===== src/rtl/run_detect_pkg.sv =====
// Shared definitions for the run-of-ones detection scheduler:
// FSM encodings, a constant-safe clog2 and the default run length.
package run_detect_pkg;

    localparam logic [1:0] IDLE  = 2'd0;
    localparam logic [1:0] SHIFT = 2'd1;
    localparam logic [1:0] DONE  = 2'd2;

    localparam int DEFAULT_RUN_LEN = 3;

    typedef enum logic [1:0] {
        S_IDLE  = IDLE,
        S_SHIFT = SHIFT,
        S_DONE  = DONE
    } state_t;

    function automatic int clog2(input int value);
        int r;
        r = 0;
        while ((1 << r) < value) begin
            r = r + 1;
        end
        return r;
    endfunction

endpackage


===== src/rtl/run_detector.sv =====
// Serial run-of-ones detector: a saturating count of preceding 1s and a
// Mealy detect that fires on the bit completing a run of RUN_LEN ones.
module run_detector
    import run_detect_pkg::*;
#(
    parameter int RUN_LEN = DEFAULT_RUN_LEN
) (
    input  logic clk,
    input  logic reset,
    input  logic clr,
    input  logic en,
    input  logic din,
    output logic detect
);

    localparam int            RW  = clog2(RUN_LEN);
    localparam logic [RW-1:0] SAT = RW'(RUN_LEN - 1);

    logic [RW-1:0] r_run;

    // Saturating at RUN_LEN-1 lets longer runs keep firing every bit (overlap).
    assign detect = en & din & (r_run == SAT);

    always_ff @(posedge clk or posedge reset) begin
        if (reset) begin
            r_run <= '0;
        end else if (clr) begin
            r_run <= '0;
        end else if (en) begin
            if (!din) begin
                r_run <= '0;
            end else if (r_run != SAT) begin
                r_run <= r_run + 1'b1;
            end
        end
    end

endmodule


===== src/rtl/run_detect_sched.sv =====
// Round-robin scheduler feeding one serial run detector from N_REQ
// parallel word sources; returns the per-word detect count with the source id.
module run_detect_sched
    import run_detect_pkg::*;
#(
    parameter  int N_REQ   = 4,
    parameter  int WORD_W  = 8,
    parameter  int RUN_LEN = DEFAULT_RUN_LEN,
    localparam int IDW     = clog2(N_REQ),
    localparam int CNT_W   = clog2(WORD_W + 1)
) (
    input  logic                    clk,
    input  logic                    reset,
    input  logic [N_REQ-1:0]        req_valid,
    input  logic [N_REQ*WORD_W-1:0] req_data,
    output logic [N_REQ-1:0]        req_ready,
    output logic                    rsp_valid,
    output logic [IDW-1:0]          rsp_id,
    output logic [CNT_W-1:0]        rsp_count,
    output logic                    rsp_any,
    input  logic                    rsp_ready
);

    localparam int             BCW      = clog2(WORD_W);
    localparam logic [BCW-1:0] LAST_BIT = BCW'(WORD_W - 1);

    state_t             r_state;
    state_t             w_next;
    logic [IDW-1:0]     r_rr_ptr;
    logic [IDW-1:0]     r_id;
    logic [WORD_W-1:0]  r_shift;
    logic [BCW-1:0]     r_bitcnt;
    logic [CNT_W-1:0]   r_count;
    logic [CNT_W-1:0]   r_rsp_count;
    logic               r_rsp_any;

    logic [IDW-1:0]     w_gnt_id;
    logic               w_found;
    logic               w_accept;
    logic               w_shift_en;
    logic               w_last;
    logic               w_detect;
    logic [CNT_W-1:0]   w_count_nxt;

    function automatic logic [IDW-1:0] rr_idx(input logic [IDW-1:0] base, input int off);
        return IDW'((int'(base) + off) % N_REQ);
    endfunction

    // First valid requester at or after the round-robin pointer.
    always_comb begin
        w_found  = 1'b0;
        w_gnt_id = '0;
        for (int k = 0; k < N_REQ; k++) begin
            if (!w_found && req_valid[rr_idx(r_rr_ptr, k)]) begin
                w_found  = 1'b1;
                w_gnt_id = rr_idx(r_rr_ptr, k);
            end
        end
    end

    always_ff @(posedge clk or posedge reset) begin
        if (reset) begin
            r_state <= S_IDLE;
        end else begin
            r_state <= w_next;
        end
    end

    always_comb begin
        w_next     = r_state;
        req_ready  = '0;
        w_accept   = 1'b0;
        w_shift_en = 1'b0;
        w_last     = 1'b0;
        case (r_state)
            S_IDLE: begin
                if (w_found) begin
                    req_ready = N_REQ'(1) << w_gnt_id;
                    w_accept  = 1'b1;
                    w_next    = S_SHIFT;
                end
            end
            S_SHIFT: begin
                w_shift_en = 1'b1;
                if (r_bitcnt == LAST_BIT) begin
                    w_last = 1'b1;
                    w_next = S_DONE;
                end
            end
            S_DONE: begin
                if (rsp_ready) begin
                    w_next = S_IDLE;
                end
            end
            default: w_next = S_IDLE;
        endcase
    end

    run_detector #(
        .RUN_LEN (RUN_LEN)
    ) u_det (
        .clk    (clk),
        .reset  (reset),
        .clr    (w_accept),
        .en     (w_shift_en),
        .din    (r_shift[WORD_W-1]),
        .detect (w_detect)
    );

    // The final bit's detect is folded in on the same edge that enters DONE.
    assign w_count_nxt = r_count + CNT_W'(w_detect);

    always_ff @(posedge clk or posedge reset) begin
        if (reset) begin
            r_rr_ptr    <= '0;
            r_id        <= '0;
            r_shift     <= '0;
            r_bitcnt    <= '0;
            r_count     <= '0;
            r_rsp_count <= '0;
            r_rsp_any   <= 1'b0;
        end else if (w_accept) begin
            r_shift  <= req_data[w_gnt_id*WORD_W +: WORD_W];
            r_id     <= w_gnt_id;
            r_bitcnt <= '0;
            r_count  <= '0;
            r_rr_ptr <= rr_idx(w_gnt_id, 1);
        end else if (w_shift_en) begin
            r_shift  <= {r_shift[WORD_W-2:0], 1'b0};
            r_bitcnt <= r_bitcnt + 1'b1;
            r_count  <= w_count_nxt;
            if (w_last) begin
                r_rsp_count <= w_count_nxt;
                r_rsp_any   <= (w_count_nxt != '0);
            end
        end
    end

    assign rsp_valid = (r_state == S_DONE);
    assign rsp_id    = r_id;
    assign rsp_count = r_rsp_count;
    assign rsp_any   = r_rsp_any;

endmodule

===== config.mk =====
export PLATFORM = asap7
export DESIGN_NAME = run_detect_sched
export DESIGN_NICKNAME = d
export VERILOG_FILES = /design/src/rtl/run_detect_pkg.sv /design/src/rtl/run_detector.sv /design/src/rtl/run_detect_sched.sv
export SDC_FILE = /design/constraint.sdc
export NUM_CORES = 1
export LEC_CHECK = 0
export BUFFER_PORTS_ARGS = -buffer_cell BUFx2_ASAP7_75t_R
export CAP_MARGIN = 20
export CORE_ASPECT_RATIO = 1.2
export CORE_MARGIN = 2.5
export CORE_UTILIZATION = 45
export CORNER = WC
export CTS_CLUSTER_DIAMETER = 50
export DETAILED_ROUTE_END_ITERATION = 7
export PLACE_DENSITY = 0.8
export SETUP_SLACK_MARGIN = 15.0
export SLEW_MARGIN = 20
export SYNTH_ARGS = -nofsm -noshare
export SYNTH_HDL_FRONTEND = slang
export SYNTH_HIERARCHICAL = 1
export SYNTH_MINIMUM_KEEP_SIZE = 0
export SYNTH_SLANG_ARGS = --single-unit

===== constraint.sdc =====
# times in ps, capacitances in fF
create_clock -name clk -period 1140 [get_ports clk]
set_input_delay 228 -clock clk [delete_from_list [all_inputs] [get_ports clk]]
set_output_delay 228 -clock clk [all_outputs]
set_load 5 [all_outputs]

===== asap7_excerpts/config.mk =====
# Excerpt of asap7/config.mk
# The design's config.mk overrides what is set with ?=.
export DONT_USE_CELLS          = *x1p*_ASAP7* *xp*_ASAP7*
export DONT_USE_CELLS          += SDF* ICG*
export IO_PLACER_H             ?= M4
export IO_PLACER_V             ?= M5
export MIN_ROUTING_LAYER       ?= M2
export MIN_CLK_ROUTING_LAYER   ?= M4
export MAX_ROUTING_LAYER       ?= M7

===== asap7_excerpts/tech.lef =====
# Excerpt of asap7/lef/asap7_tech_1x_201209.lef
LAYER M1
  TYPE ROUTING ;
  DIRECTION VERTICAL ;
  PITCH 0.036 ;
  WIDTH 0.018 ;
END M1
LAYER M2
  TYPE ROUTING ;
  DIRECTION HORIZONTAL ;
  WIDTH 0.018 ;
  PITCH 0.045 0.036 ;
END M2
LAYER M3
  TYPE ROUTING ;
  DIRECTION VERTICAL ;
  PITCH 0.036 ;
  WIDTH 0.018 ;
END M3
LAYER M4
  TYPE ROUTING ;
  DIRECTION HORIZONTAL ;
  PITCH 0.048 ;
  WIDTH 0.024 ;
END M4
LAYER M5
  TYPE ROUTING ;
  DIRECTION VERTICAL ;
  PITCH 0.048 ;
  WIDTH 0.024 ;
END M5
LAYER M6
  TYPE ROUTING ;
  DIRECTION HORIZONTAL ;
  PITCH 0.064 ;
  WIDTH 0.032 ;
END M6
LAYER M7
  TYPE ROUTING ;
  DIRECTION VERTICAL ;
  PITCH 0.064 ;
  WIDTH 0.032 ;
  TYPE ROUTING ;
  DIRECTION VERTICAL ;
END M7
# Excerpt of asap7/lef/asap7sc7p5t_28_R_1x_220121a.lef
SITE asap7sc7p5t
  CLASS CORE ;
  SIZE 0.054 BY 0.270 ;
END asap7sc7p5t

===== asap7_excerpts/setRC.tcl =====
# Excerpt of asap7/setRC.tcl
# kohm/um and fF/um, for estimates until the routed wires are extracted.
set_layer_rc -layer M2 -resistance 4.62311E-02 -capacitance 1.84542E-01
set_layer_rc -layer M3 -resistance 3.63251E-02 -capacitance 1.53955E-01
set_layer_rc -layer M4 -resistance 2.03083E-02 -capacitance 1.89434E-01
set_layer_rc -layer M5 -resistance 1.93005E-02 -capacitance 1.71593E-01
set_layer_rc -layer M6 -resistance 1.18619E-02 -capacitance 1.76146E-01
set_layer_rc -layer M7 -resistance 1.25311E-02 -capacitance 1.47030E-01
set_wire_rc -signal -resistance 3.23151E-02 -capacitance 1.73323E-01
set_wire_rc -clock -resistance 5.13971E-02 -capacitance 1.44549E-01

===== asap7_excerpts/cells.lib =====
/* Parts of the Liberty data used for synthesis and timing (excerpt, values as in the source).
   Cells: for some kinds of gate, the type with the most total area after synthesis (run 1). Some
   cells of the worst setup path after synthesis (run 1) are included. Delay tables are given for
   some arcs of that path, cut to the rows and columns near its slews and loads. Of an arc's
   conditions, only those that set its delay on the path are kept. Further tables are examples, with
   their first few index points only. All files have the units and conditions of the first. Other
   cells, attributes and tables are omitted. */
/* asap7/lib/NLDM/asap7sc7p5t_AO_RVT_SS_nldm_211120.lib.gz */
library (asap7sc7p5t_AO_RVT_SS_nldm_211120) {
  delay_model : table_lookup;
  capacitive_load_unit (1,ff);
  leakage_power_unit : "1pW";
  time_unit : "1ps";
  voltage_unit : "1V";
  nom_temperature : 100;
  nom_voltage : 0.63;
  operating_conditions (PVT_0P63V_100C) {
    process : 1;
    temperature : 100;
    voltage : 0.63;
  }
  lu_table_template (delay_template_7x7_x1) {
    variable_1 : input_net_transition;
    variable_2 : total_output_net_capacitance;
  }
  cell (AOI221x1_ASAP7_75t_R) {
    area : 0.20412;
    pin (Y) {
      direction : output;
      function : "(!A1 * !B1 * !C) + (!A1 * !B2 * !C) + (!A2 * !B1 * !C) + (!A2 * !B2 * !C)";
      max_capacitance : 46.08;
      timing () {
        related_pin : "A2";
        timing_sense : negative_unate;
        timing_type : combinational;
        when : "(A1 * B1 * !B2 * !C)";
        cell_rise (delay_template_7x7_x1) {
          index_1 ("5, 10, 20");
          index_2 ("1.44, 2.88, 5.76");
          values ( \
            "27.9936, 41.6609, 68.9278", \
            "29.5044, 43.1771, 70.4513", \
            "31.9005, 45.5852, 72.8624" \
          );
        }
      }
    }
    pin (A1) {
      direction : input;
      capacitance : 0.820883;
      rise_capacitance : 0.808829;
      fall_capacitance : 0.820883;
    }
    pin (A2) {
      direction : input;
      capacitance : 0.775728;
      rise_capacitance : 0.771825;
      fall_capacitance : 0.775728;
    }
    pin (B1) {
      direction : input;
      capacitance : 0.822134;
      rise_capacitance : 0.813827;
      fall_capacitance : 0.822134;
    }
    pin (B2) {
      direction : input;
      capacitance : 0.782233;
      rise_capacitance : 0.77932;
      fall_capacitance : 0.782233;
    }
    pin (C) {
      direction : input;
      capacitance : 0.816621;
      rise_capacitance : 0.816621;
      fall_capacitance : 0.814927;
    }
  }
}
/* asap7/lib/NLDM/asap7sc7p5t_INVBUF_RVT_SS_nldm_220122.lib.gz */
library (asap7sc7p5t_INVBUF_RVT_SS_nldm_211120) {
  lu_table_template (delay_template_7x7_x1) {
    variable_1 : input_net_transition;
    variable_2 : total_output_net_capacitance;
  }
  cell (BUFx6f_ASAP7_75t_R) {
    area : 0.1458;
    pin (Y) {
      direction : output;
      function : "A";
      max_capacitance : 184.32;
      timing () {
        related_pin : "A";
        timing_sense : positive_unate;
        timing_type : combinational;
        cell_rise (delay_template_7x7_x1) {
          index_1 ("80, 160, 320");
          index_2 ("2.88, 5.76");
          values ( \
            "41.9632, 45.89", \
            "55.0518, 59.2984", \
            "72.2747, 77.3622" \
          );
        }
      }
    }
    pin (A) {
      direction : input;
      capacitance : 1.11924;
      rise_capacitance : 1.11924;
      fall_capacitance : 1.11802;
    }
  }
  cell (INVx1_ASAP7_75t_R) {
    area : 0.04374;
    leakage_power () {
      value : 707.158;
    }
    pin (Y) {
      direction : output;
      function : "!A";
      max_capacitance : 46.08;
    }
    pin (A) {
      direction : input;
      capacitance : 0.578766;
      rise_capacitance : 0.578766;
      fall_capacitance : 0.578112;
    }
  }
}
/* asap7/lib/NLDM/asap7sc7p5t_OA_RVT_SS_nldm_211120.lib.gz */
library (asap7sc7p5t_OA_RVT_SS_nldm_211120) {
  cell (OA21x2_ASAP7_75t_R) {
    area : 0.10206;
    leakage_power () {
      value : 2495.68;
    }
    pin (Y) {
      direction : output;
      function : "(A1 * B) + (A2 * B)";
      max_capacitance : 92.16;
    }
    pin (A1) {
      direction : input;
      capacitance : 0.513005;
      rise_capacitance : 0.508331;
      fall_capacitance : 0.513005;
    }
    pin (A2) {
      direction : input;
      capacitance : 0.542924;
      rise_capacitance : 0.542924;
      fall_capacitance : 0.542145;
    }
    pin (B) {
      direction : input;
      capacitance : 0.531608;
      rise_capacitance : 0.531608;
      fall_capacitance : 0.525547;
    }
  }
}
/* asap7/lib/NLDM/asap7sc7p5t_SEQ_RVT_SS_nldm_220123.lib */
library (asap7sc7p5t_SEQ_RVT_SS_nldm_220123) {
  power_lut_template (passive_power_template_7x1) {
    variable_1 : input_transition_time;
  }
  cell (DFFASRHQNx1_ASAP7_75t_R) {
    area : 0.37908;
    leakage_power () {
      value : 4004.39;
    }
    pin (QN) {
      direction : output;
      function : "IQN";
      max_capacitance : 46.08;
    }
    pin (CLK) {
      direction : input;
      capacitance : 0.433982;
      rise_capacitance : 0.433982;
      fall_capacitance : 0.433396;
      internal_power () {
        when : "(!D * !RESETN * !SETN * !QN)";
        rise_power (passive_power_template_7x1) {
          index_1 ("5, 10");
          values ( \
            "0.212268, 0.210696" \
          );
        }
      }
    }
    pin (D) {
      direction : input;
      capacitance : 0.527811;
      rise_capacitance : 0.527811;
      fall_capacitance : 0.521693;
    }
    pin (RESETN) {
      direction : input;
      capacitance : 0.704025;
      rise_capacitance : 0.704025;
      fall_capacitance : 0.701066;
    }
    pin (SETN) {
      direction : input;
      capacitance : 1.02641;
      rise_capacitance : 1.02641;
      fall_capacitance : 1.0259;
    }
    ff (IQN,IQNN) {
      clear : "!SETN";
      clocked_on : "CLK";
      next_state : "!D";
      preset : "!RESETN";
    }
  }
}
/* asap7/lib/NLDM/asap7sc7p5t_SIMPLE_RVT_SS_nldm_211120.lib.gz */
library (asap7sc7p5t_SIMPLE_RVT_SS_nldm_211120) {
  lu_table_template (delay_template_7x7_x1) {
    variable_1 : input_net_transition;
    variable_2 : total_output_net_capacitance;
  }
  power_lut_template (power_template_7x7_x1) {
    variable_1 : input_transition_time;
    variable_2 : total_output_net_capacitance;
  }
  cell (AND2x2_ASAP7_75t_R) {
    area : 0.08748;
    leakage_power () {
      value : 2258.46;
    }
    pin (Y) {
      direction : output;
      function : "(A * B)";
      max_capacitance : 92.16;
      internal_power () {
        related_pin : "B";
        rise_power (power_template_7x7_x1) {
          index_1 ("5, 10, 20");
          index_2 ("1.44, 2.88");
          values ( \
            "0.138848, 0.144898", \
            "0.13715, 0.142799", \
            "0.133599, 0.138831" \
          );
        }
      }
    }
    pin (A) {
      direction : input;
      capacitance : 0.447496;
      rise_capacitance : 0.447496;
      fall_capacitance : 0.437154;
    }
    pin (B) {
      direction : input;
      capacitance : 0.490388;
      rise_capacitance : 0.489888;
      fall_capacitance : 0.490388;
    }
  }
  cell (NAND2x1_ASAP7_75t_R) {
    area : 0.08748;
    pin (Y) {
      direction : output;
      function : "(!A) + (!B)";
      max_capacitance : 46.08;
      timing () {
        related_pin : "B";
        timing_sense : negative_unate;
        timing_type : combinational;
        cell_fall (delay_template_7x7_x1) {
          index_1 ("10, 20, 40, 80");
          index_2 ("1.44, 2.88");
          values ( \
            "13.9157, 20.2713", \
            "17.3212, 23.6727", \
            "22.6604, 30.5918", \
            "29.4689, 40.4363" \
          );
        }
      }
    }
    pin (A) {
      direction : input;
      capacitance : 0.924899;
      rise_capacitance : 0.924899;
      fall_capacitance : 0.89242;
    }
    pin (B) {
      direction : input;
      capacitance : 0.924444;
      rise_capacitance : 0.924352;
      fall_capacitance : 0.924444;
    }
  }
  cell (NOR2x1_ASAP7_75t_R) {
    area : 0.08748;
    pin (Y) {
      direction : output;
      function : "(!A * !B)";
      max_capacitance : 46.08;
      timing () {
        related_pin : "B";
        timing_sense : negative_unate;
        timing_type : combinational;
        cell_rise (delay_template_7x7_x1) {
          index_1 ("20, 40");
          index_2 ("2.88, 5.76, 11.52");
          values ( \
            "30.6211, 48.9933, 85.4895", \
            "36.9603, 55.316, 91.9271" \
          );
        }
      }
    }
    pin (A) {
      direction : input;
      capacitance : 0.940205;
      rise_capacitance : 0.913092;
      fall_capacitance : 0.940205;
    }
    pin (B) {
      direction : input;
      capacitance : 0.955654;
      rise_capacitance : 0.955654;
      fall_capacitance : 0.953931;
    }
  }
}

======== Use of the excerpt's cells after synthesis (run 1) ========
cells by type
  cell type                      number  total area (um2)
  DFFASRHQNx1                    28      10.614
  AND2x2                         31      2.712
  OA21x2                         22      2.245
  INVx1                          26      1.137
  NOR2x1                         12      1.050
  NAND2x1                        4       0.350
  BUFx6f                         2       0.292
  AOI221x1                       1       0.204
  types not in the excerpt (23)  77      8.719
  all cells                      203     27.323

======== Slew, load and delay along the worst setup path after synthesis (run 1) ========
Ideal clock, no wire load.
start of the path
  kind .................................... input port to output port
  arrival at the input port ............... 228.0 ps
arc by arc
  cell type  arc    edge in and out  input slew (ps)  load (fF)  arc delay (ps)  output arrival (ps)
  AND2x2     B->Y   fall->fall       0.0              0.53       23.8            251.8
  AO21x1     B->Y   fall->fall       12.7             1.18       36.2            288.0
  AOI221x1   A2->Y  fall->rise       19.9             5.04       66.0            354.0
  BUFx6f     A->Y   rise->rise       119.1            5.35       51.9            405.9
  NAND2x1    B->Y   rise->fall       22.9             2.65       23.6            429.5
  NOR2x1     B->Y   fall->rise       31.0             5.00       47.6            477.1
at the end point
  arrival ................................. 477.1 ps
  required time ........................... 912.0 ps
  slack ................................... 434.9 ps

==> results of run 1 <==
layer usage:
layer  vias to the layer above  part of all wire (%)  track usage (%)
M1                         796                     -                -
M2                        1002                    33             7.62
M3                         101                    45             7.53
M4                          20                    16             3.49
M5                           0                   4.9             1.47
M6                           0                     0                0
M7                           -                     0                0
stage by stage:
| stage | total power [mW] | hold slack [ps] |
|---|---|---|
| 2_1_floorplan | 0.112 | 80.0 |
| 3_3_place_gp | 0.119 | 84.0 |
| 3_5_place_dp | 0.121 | 85.1 |
| 4_1_cts | 0.129 | 82.8 |
| 5_1_grt | 0.134 | 84.5 |
| 6_report | 0.128 | 81.7 |
logic make-up (layout without fill, tap and decap cells):
| group | after synthesis | after routing |
|---|---|---|
| flip-flops | 28 | 28 |
| AND/OR/NAND/NOR | 76 | 76 |
| XOR/XNOR | 4 | 4 |
| other | 2 | 28 |
| AO/OA/AOI/OAI | 57 | 57 |
| buffers and inverters | 36 | 84 |
how the worst max path moves through the flow:
stage	endpoint	slack, ps	depth (start not counted)
after global placement	req_ready[1]	325	7
after global routing	req_ready[0]	342	6
final	req_ready[0]	355	6
after detailed placement	req_ready[0]	354	6
after floorplan	req_ready[1]	435	6
after CTS	req_ready[0]	355	6
worst max-delay path: stages:
cell	delay [ps]
BUFx2	25
INVx1	24
AND3x1	48
AO221x1	122
AND2x2	63
BUFx2	43
area by class of cell:
| cell class | instances | area, um2 | share of cell area [%] |
|---|---|---|---|
| clock buffers | 3 | 0.219 | 0.655 |
| inverters | 27 | 1.24 | 3.71 |
| multi-input cells | 137 | 14.4 | 43.1 |
| flip-flops and latches | 28 | 10.6 | 31.8 |
| well taps | 60 | 1.75 | 5.24 |
| tie cells | 28 | 1.22 | 3.67 |
| repair buffers | 54 | 3.97 | 11.9 |
Yosys cell counts:
master,count,area share [%]
BUFx12f,1,0.96
INVx5,1,0.37
BUFx2,6,1.6
OAI21x1,6,2.6
NAND2x2,1,0.53
NOR2x1,12,3.8
OR3x1,11,3.5
AO32x1,4,1.7
AND2x2,31,9.9
AOI21x1,2,0.85
AND2x4,6,3.2
INVx1,26,4.2
AND4x1,1,0.37
OA22x2,1,0.53
NAND3x2,1,1.1
AOI221x1,1,0.75
AND3x1,4,1.3
OAI22x1,7,3.7
XOR2x2,2,1.2
TIEHIx1,2,0.32
AO21x1,11,3.5
BUFx6f,2,1.1
OA21x2,22,8.2
DFFASRHQNx1,28,39
OA211x2,1,0.43
OR4x1,2,0.75
NAND2x1,4,1.3
AO221x1,2,1.1
OR2x2,1,0.32
AND4x2,2,0.85
XNOR2x2,2,1.2
cell usage in the layout, fill, tap and decap left out:
| cell type | netlist | final |
|---|---|---|
| NAND3x2 | 1 | 1 |
| AOI21x1 | 2 | 2 |
| OA22x2 | 1 | 1 |
| OA211x2 | 1 | 1 |
| AND2x4 | 6 | 6 |
| NAND2x2 | 1 | 1 |
| INVx1 | 26 | 26 |
| OAI22x1 | 7 | 7 |
| OAI21x1 | 6 | 6 |
| INVx5 | 1 | 1 |
| AOI221x1 | 1 | 1 |
| AND4x1 | 1 | 1 |
| OR4x1 | 2 | 2 |
| XOR2x2 | 2 | 2 |
| AO21x1 | 11 | 11 |
| BUFx3 | 0 | 2 |
| OR3x1 | 11 | 11 |
| AO221x1 | 2 | 2 |
| AND4x2 | 2 | 2 |
| NOR2x1 | 12 | 12 |
| AND2x2 | 31 | 31 |
| OR2x2 | 1 | 1 |
| AO32x1 | 4 | 4 |
| DFFASRHQNx1 | 28 | 28 |
| TIEHIx1 | 2 | 28 |
| XNOR2x2 | 2 | 2 |
| OA21x2 | 22 | 22 |
| NAND2x1 | 4 | 4 |
| BUFx2 | 6 | 55 |
| AND3x1 | 4 | 4 |
sequential cells by signal, indices dropped and copies added (netlist names):
signal,cells
rsp_id,2
r_state,2
r_shift,8
rsp_any,1
r_count,4
u_det/r_run,2
r_rr_ptr,2
r_bitcnt,3
rsp_count,4
power breakdown:
group / switching, mW / internal [mW]
sequential: 0.00996 / 0.0356
combinational: 0.0380 / 0.0356
clock: 0.00624 / 0.00215
total: 0.0542 / 0.0733
==> flow_metrics.tcl, run 1 <==
set metrics [dict create \
    dp.cells 334 \
    first_pass_iters 3 \
    crit_path_end_kind "primary output" \
    die_h_um 13.5 \
    synth-seq-cells 28 \
    final_cell_area_um2 33.4 \
    finalCritPeriodShare_pct 68.8 \
    diodes 0 \
    finalSetupViolations 0 \
    grt_pass1_wl_um 882 \
    cts_tree "built" \
    clock-sinks 28 \
    cts_made_buffers 3 \
    m2Wirelength_um 179 \
    drt_iter0_drc 46 \
    power_density_nw_per_um2 3830 \
    clock_latency_ps 75 \
    hold_end "rsp_count[1]" \
    startpoint "req_valid[1]" \
    min_from "rsp_count[1]" \
    tns_ps 0 \
    final_max_slew_viol_count 0 \
    fin_skew_ps 8.46 \
    fin_util_pct 58.3 \
    postCtsSetupBuffers 0 \
    placed_area_um2 33.2 \
    place_congestion 0.516 \
    first_global_vias 1793 \
    start_util_pct 47.7 \
    synth_xor_area_share_pct 2.35 \
    fin_cells 337 \
    vias 1919 \
    ys_types 31 \
    leakagePower_nw 348 \
    ios 51 \
    cp_data_required_time_ps 912 \
    layout-drive-gt1-share_pct 46.2 \
    fmax_ghz 1.27 \
    critPathMaxFanout 19 \
    clk_pin_slew_worst_paths_ps 68 \
    cts.path.max_buffers 2 \
    core.rowCount 30 \
    postRouteAntennaNets 0 \
    drc 0 \
    min_path_cells 1 \
    worstReg2RegStart "r_state[0]" \
    cts-root-buf "BUFx2" \
    hold_path.class "reg2reg" \
    vias_per_cell 5.69 \
    fin_crit_ps 785 \
    grt_start_max_net_pins 27 \
    finalHoldViolCount 0 \
    ir_drop_v 0.000953 \
    status "completed" \
    yosys.area_share.simple_pct 26.9 \
    regToRegSetupSlack_ps 449 \
    rsz0062_at_grt "false" \
    avgSynthCellArea_um2 0.135 \
    startpoint_type "primary input" \
    maxCapViolCount 0 \
    synth_adder_area_share_pct 0 \
    ys_seq_area_share_pct 38.8 \
    grt_remaining_overflow 0 \
    grt_usage_pct 4.07 \
    die-area_um2 164 \
    worst_r2r_path_depth 11 \
    cts_resized 0 \
    wl_per_cell_um 1.59 \
    fin_ws_ps 355 \
    syn_area_um2 27.3 \
    wl_um 535 \
    ctsHoldBuffers 0 \
    path_class "in2out" \
    post-dp-hpwl_um 453 \
    arrival_ps 557 \
    area_delta_synth_final_pct 22.3 \
    worstReg2RegEnd "rsp_any" \
    tightest_slew_ps 220 \
    routed-wl-m4_um 88 \
    yosys_warnings 33 \
    final_nets 318 \
    portBuffers 50 \
    max-slew-margin-rel_pct 31.2 \
    synth_compound_area_share_pct 23.4 \
    synth_comb_area_leader "simple AND/OR/NAND/NOR gates" \
    fp.dieW_um 12.1 \
    netlist_instances 203 \
    place_ws_ps 354 \
    core_area_um2 57.3 \
    nFillCells 326 \
    htree_levels 1 \
    m3WireLength_um 239 \
]
No activity file was read; power rests on OpenSTA's default activity.
==> run 2, diff against run 1 <==
- clock period: 1140 -> 780 ps (I/O delays scaled with it)
==> flow_metrics.tcl, run 2 (synthesis gave the netlist of run 1 again) <==
set metrics [dict create \
    cts_resized 0 \
    multi_input_area_um2 14.4 \
    diodes 0 \
    grt_use_m2_pct 7.50 \
    core.rowCount 30 \
    regMostFlops "r_shift" \
    finalCritPeriodShare_pct 82.8 \
    fp.dieW_um 12.1 \
    postCtsSetupBuffers 0 \
    arrival_ps 490 \
    postRouteAntennaNets 0 \
    hold_path.class "in2async" \
    post-dp-hpwl_um 477 \
    path_class "reg2out" \
    drt_iter0_drc 36 \
    ir_drop_v 0.00120 \
    htree_levels 1 \
    finalHoldViolCount 0 \
    first_global_vias 1902 \
    clk_pin_slew_worst_paths_ps 70 \
    first_pass_iters 2 \
    die_h_um 13.5 \
    vias 1931 \
    ios 51 \
    wl_per_cell_um 1.64 \
    largest_reg_flops 8 \
    placed_area_um2 33.2 \
    portBuffers 50 \
    final_nets 318 \
    tns_ps 0 \
    ctsHoldBuffers 0 \
    maxCapViolCount 0 \
    ff_latch_area_um2 10.6 \
    grt_pass1_wl_um 910 \
    layout_commonest_cell "BUFx2" \
    critPathMaxFanout 17 \
    grt_remaining_overflow 0 \
    startpoint_type "register" \
    crit_path_end_kind "primary output" \
    leakagePower_nw 351 \
    core_area_um2 57.3 \
    use_m3_pct 7.98 \
    tightest_slew_ps 159 \
    drc 0 \
    nFillCells 325 \
    cts_tree "built" \
    place_congestion 0.521 \
    rsz0062_at_grt "false" \
    dp.cells 334 \
    grt_usage_pct 4.20 \
    clock-sinks 28 \
    die-area_um2 164 \
    cts-root-buf "BUFx2" \
    cp_data_required_time_ps 624 \
    status "completed" \
    fmax_ghz 1.55 \
    power_density_nw_per_um2 5660 \
    fin_skew_ps 7.80 \
    m4_usage_pct 4.00 \
    fin_crit_ps 646 \
    start_util_pct 47.7 \
    fin_cells 338 \
    wl_um 554 \
    clock_latency_ps 76 \
    final_cell_area_um2 33.5 \
    final_cell_mix "BUFx2, AND2x2, DFFASRHQNx1, TIEHIx1, INVx1" \
    cts_made_buffers 3 \
    grt_start_max_net_pins 18 \
    gr-max-usage-layer "M3" \
    final_max_slew_viol_count 0 \
    max-slew-margin-rel_pct 50.2 \
    layout-drive-gt1-share_pct 46.4 \
    cts.path.max_buffers 2 \
    vias_per_cell 5.71 \
    area_delta_synth_final_pct 22.8 \
    finalSetupViolations 0 \
]
[run 2: changes by cell type in the layout (fill, tap and decap cells not counted)]
cell,change
BUFx8,+1
BUFx2,+2
BUFx3,-2
[run 2: layout make-up]
class | count | share of cell area, %
repair buffers | 54 | 11.7
tie cells | 28 | 3.65
well taps | 60 | 5.22
clock buffers | 4 | 1.17
flip-flops and latches | 28 | 31.6
multi-input cells | 137 | 42.9
inverters | 27 | 3.69
[run 2: critical path: stages (launching register included)]
cell and delay, ps:
DFFASRHQNx1 132, AND2x2 50, AO21x1 37, AOI221x1 34, BUFx2 68, AND3x1 47, BUFx2 43
[run 2: per-stage QoR]
step                      hold WS (ps)  utilization (%)  total power [mW]  setup slack, ps
final                             70.1             58.5             0.190              134
after global routing              66.0             58.5             0.199              111
after CTS                         69.4             58.5             0.191              133
after detailed placement          85.1             57.9             0.176              146
after global placement            84.0             57.9             0.174              148
after floorplan                   80.0                -             0.163              202
[run 2: routing by layer]
metal  share of wire [%]  wire, um  vias to the layer above
M1                     -         -                      797
M2                    32       177                     1003
M3                    46       253                      112
M4                    18       102                       19
M5                   3.8        21                        0
M6                     0         0                        0
M7                     0         0                        -
[run 2: where the power goes]
group | internal, mW | switching, mW | total, mW
Combinational | 0.0512 | 0.0556 | 0.107
Sequential | 0.0520 | 0.0149 | 0.0669
Clock | 0.00650 | 0.00944 | 0.0160
Total | 0.110 | 0.0799 | 0.190
[run 2: final timing paths]
kind | end | slack (ps) | depth (start not counted) | start
worst max-delay path | req_ready[3] | 134 | 6 | r_rr_ptr[1]
worst min-delay path | u_det/r_run[1] | 70 | 2 | reset
worst max register to register | rsp_any | 173 | 10 | r_state[0]
worst min register to register | rsp_id[0] | 82 | 1 | rsp_id[0]
max in group asynchronous | r_shift[7] | 550 | 3 | reset
min in group clk | rsp_id[0] | 82 | 1 | rsp_id[0]
==> run 3, diff against run 2 <==
- PLACE_DENSITY: 0.8 -> 0.82
- clock period: 780 -> 520 ps (I/O delays scaled with it)
==> flow_metrics.tcl, run 3 (synthesis gave the netlist of run 1 again) <==
set metrics [dict create \
    pwr-share-comb_pct 58.8 \
    grt_start_max_net_pins 17 \
    crit_path_end_kind "primary output" \
    sw_frac_of_total_pct 41.5 \
    final_cell_mix "BUFx2, AND2x2, DFFASRHQNx1, TIEHIx1, INVx1" \
    drt_iter0_drc 47 \
    finalCritPeriodShare_pct 101 \
    wl_um 555 \
    final_nets 330 \
    cts.path.max_buffers 2 \
    path_cells "INVx1, AO21x1, AOI221x1, NAND2x1, NOR2x1, BUFx3" \
    seqPwrFrac_pct 33.2 \
    clockPowerShare_pct 8.0 \
    clock_latency_ps 77 \
    drc 0 \
    clk_pin_slew_worst_paths_ps 71 \
    vias 1977 \
    cp_data_required_time_ps 416 \
    start_util_pct 47.7 \
    grt_usage_pct 4.10 \
    die-area_um2 164 \
    ir_drop_v 0.00202 \
    hold_ws_ps 19.6 \
    tightest_slew_ps 163 \
    postRouteAntennaNets 0 \
    ios 51 \
    finalSetupViolations 4 \
    final_cell_area_um2 34.7 \
    cts_made_buffers 3 \
    critPathMaxFanout 5 \
    die_h_um 13.5 \
    arrival_ps 423 \
    largest_reg_flops 8 \
    finalHoldViolCount 0 \
    fin_skew_ps 8.74 \
    fin_ws_ps -7.13 \
    leakagePower_nw 376 \
    post-dp-hpwl_um 468 \
    first_pass_iters 3 \
    violations "negative setup slack" \
    regMostFlops "r_shift" \
    cp_top_family "flip-flops" \
    clock-sinks 28 \
    core_area_um2 57.3 \
    rsz0062_at_grt "true" \
    layout-drive-gt1-share_pct 49.7 \
    grt_pass1_wl_um 888 \
    path_class "reg2out" \
    p_switching_uw 123 \
    vias_per_cell 5.65 \
    power_density_nw_per_um2 8560 \
    fin_util_pct 60.6 \
    maxCapViolCount 0 \
    finalPower_uw 297 \
    first_global_vias 1905 \
    fmax_ghz 1.90 \
    placed_area_um2 33.7 \
    internal_power_uw 173 \
    hold_path.class "in2async" \
    cp_slowest_cell "DFFASRHQNx1" \
    fin_cells 350 \
    cpPeakStageDelay_ps 129 \
    grt_remaining_overflow 0 \
    crit_buf_inv 2 \
    wl_per_cell_um 1.59 \
    final_max_slew_viol_count 0 \
    max-slew-margin-rel_pct 49.0 \
    portBuffers 50 \
    cts_tree "built" \
    fin_crit_ps 527 \
    status "complete, but fails checks" \
    diodes 0 \
    layout_commonest_cell "BUFx2" \
    htree_levels 1 \
    core.rowCount 30 \
    area_delta_synth_final_pct 27.1 \
    dp.cells 339 \
    startpoint_type "register" \
    cts-root-buf "BUFx2" \
    fp.dieW_um 12.1 \
    place_congestion 0.524 \
]
[run 3: final timing paths]
check                           slack, ps  cells after the start              to   startpoint
min in group clk                       47                      3      r_state[1]    rsp_ready
worst min register to register         80                      1       rsp_id[0]    rsp_id[0]
max in group asynchronous             321                      3    rsp_count[0]        reset
worst max-delay path                   -7                      6    req_ready[1]  r_rr_ptr[1]
worst min-delay path                   20                      2  u_det/r_run[1]        reset
worst max register to register         25                      9      r_shift[7]  r_rr_ptr[1]
[run 3: timing repair]
action                     CTS  global route
resized for setup            6             2
hold endpoints to repair     0             0
setup endpoints to repair    4             4
setup buffers                5             2
pin swaps                    4             5
hold buffers                 0             0
[run 3: metal layers]
layer,global-route usage [%],vias to the layer above,routed length (um)
M7,0,-,0
M6,0,0,0
M5,1.60,0,25
M4,3.71,16,96
M3,7.57,109,248
M2,7.41,1030,184
M1,-,822,-
[run 3: metrics by stage]
| step | worst slack, ps | setup TNS, ps |
|---|---|---|
| after floorplan | 17.2 | 0 |
| after global placement | 40.4 | 0 |
| after detailed placement | 36.5 | 0 |
| after CTS | -5.99 | -8.78 |
| after global routing | -27.7 | -81.3 |
| final | -7.13 | -18.4 |
[run 3: area by class of cell]
cell class                      count  area (um2)
Clock buffer                        4       0.394
Inverter                           27        1.30
Tie cell                           28        1.22
Fill cell                         292        22.6
Sequential cell                    28        10.6
Multi-Input combinational cell    137        14.4
Tap cell                           60        1.75
Timing Repair Buffer               66        5.00
[run 3: worst register-to-register path: stages (launching register included)]
cell and delay (ps):
DFFASRHQNx1 129, AND2x2 48, AO21x1 39, AO221x1 60
BUFx2 36, BUFx2 29, BUFx6f 35, AND2x2 37
OA21x2 36, OR3x1 45
[run 3: power by group through the flow]
stage	Clock (mW)	Sequential, mW	Combinational [mW]
2_1_floorplan	0	0.0987	0.147
3_3_place_gp	0	0.100	0.167
3_5_place_dp	0	0.100	0.169
4_1_cts	0.0244	0.0988	0.174
5_1_grt	0.0253	0.101	0.184
6_report	0.0239	0.0987	0.175
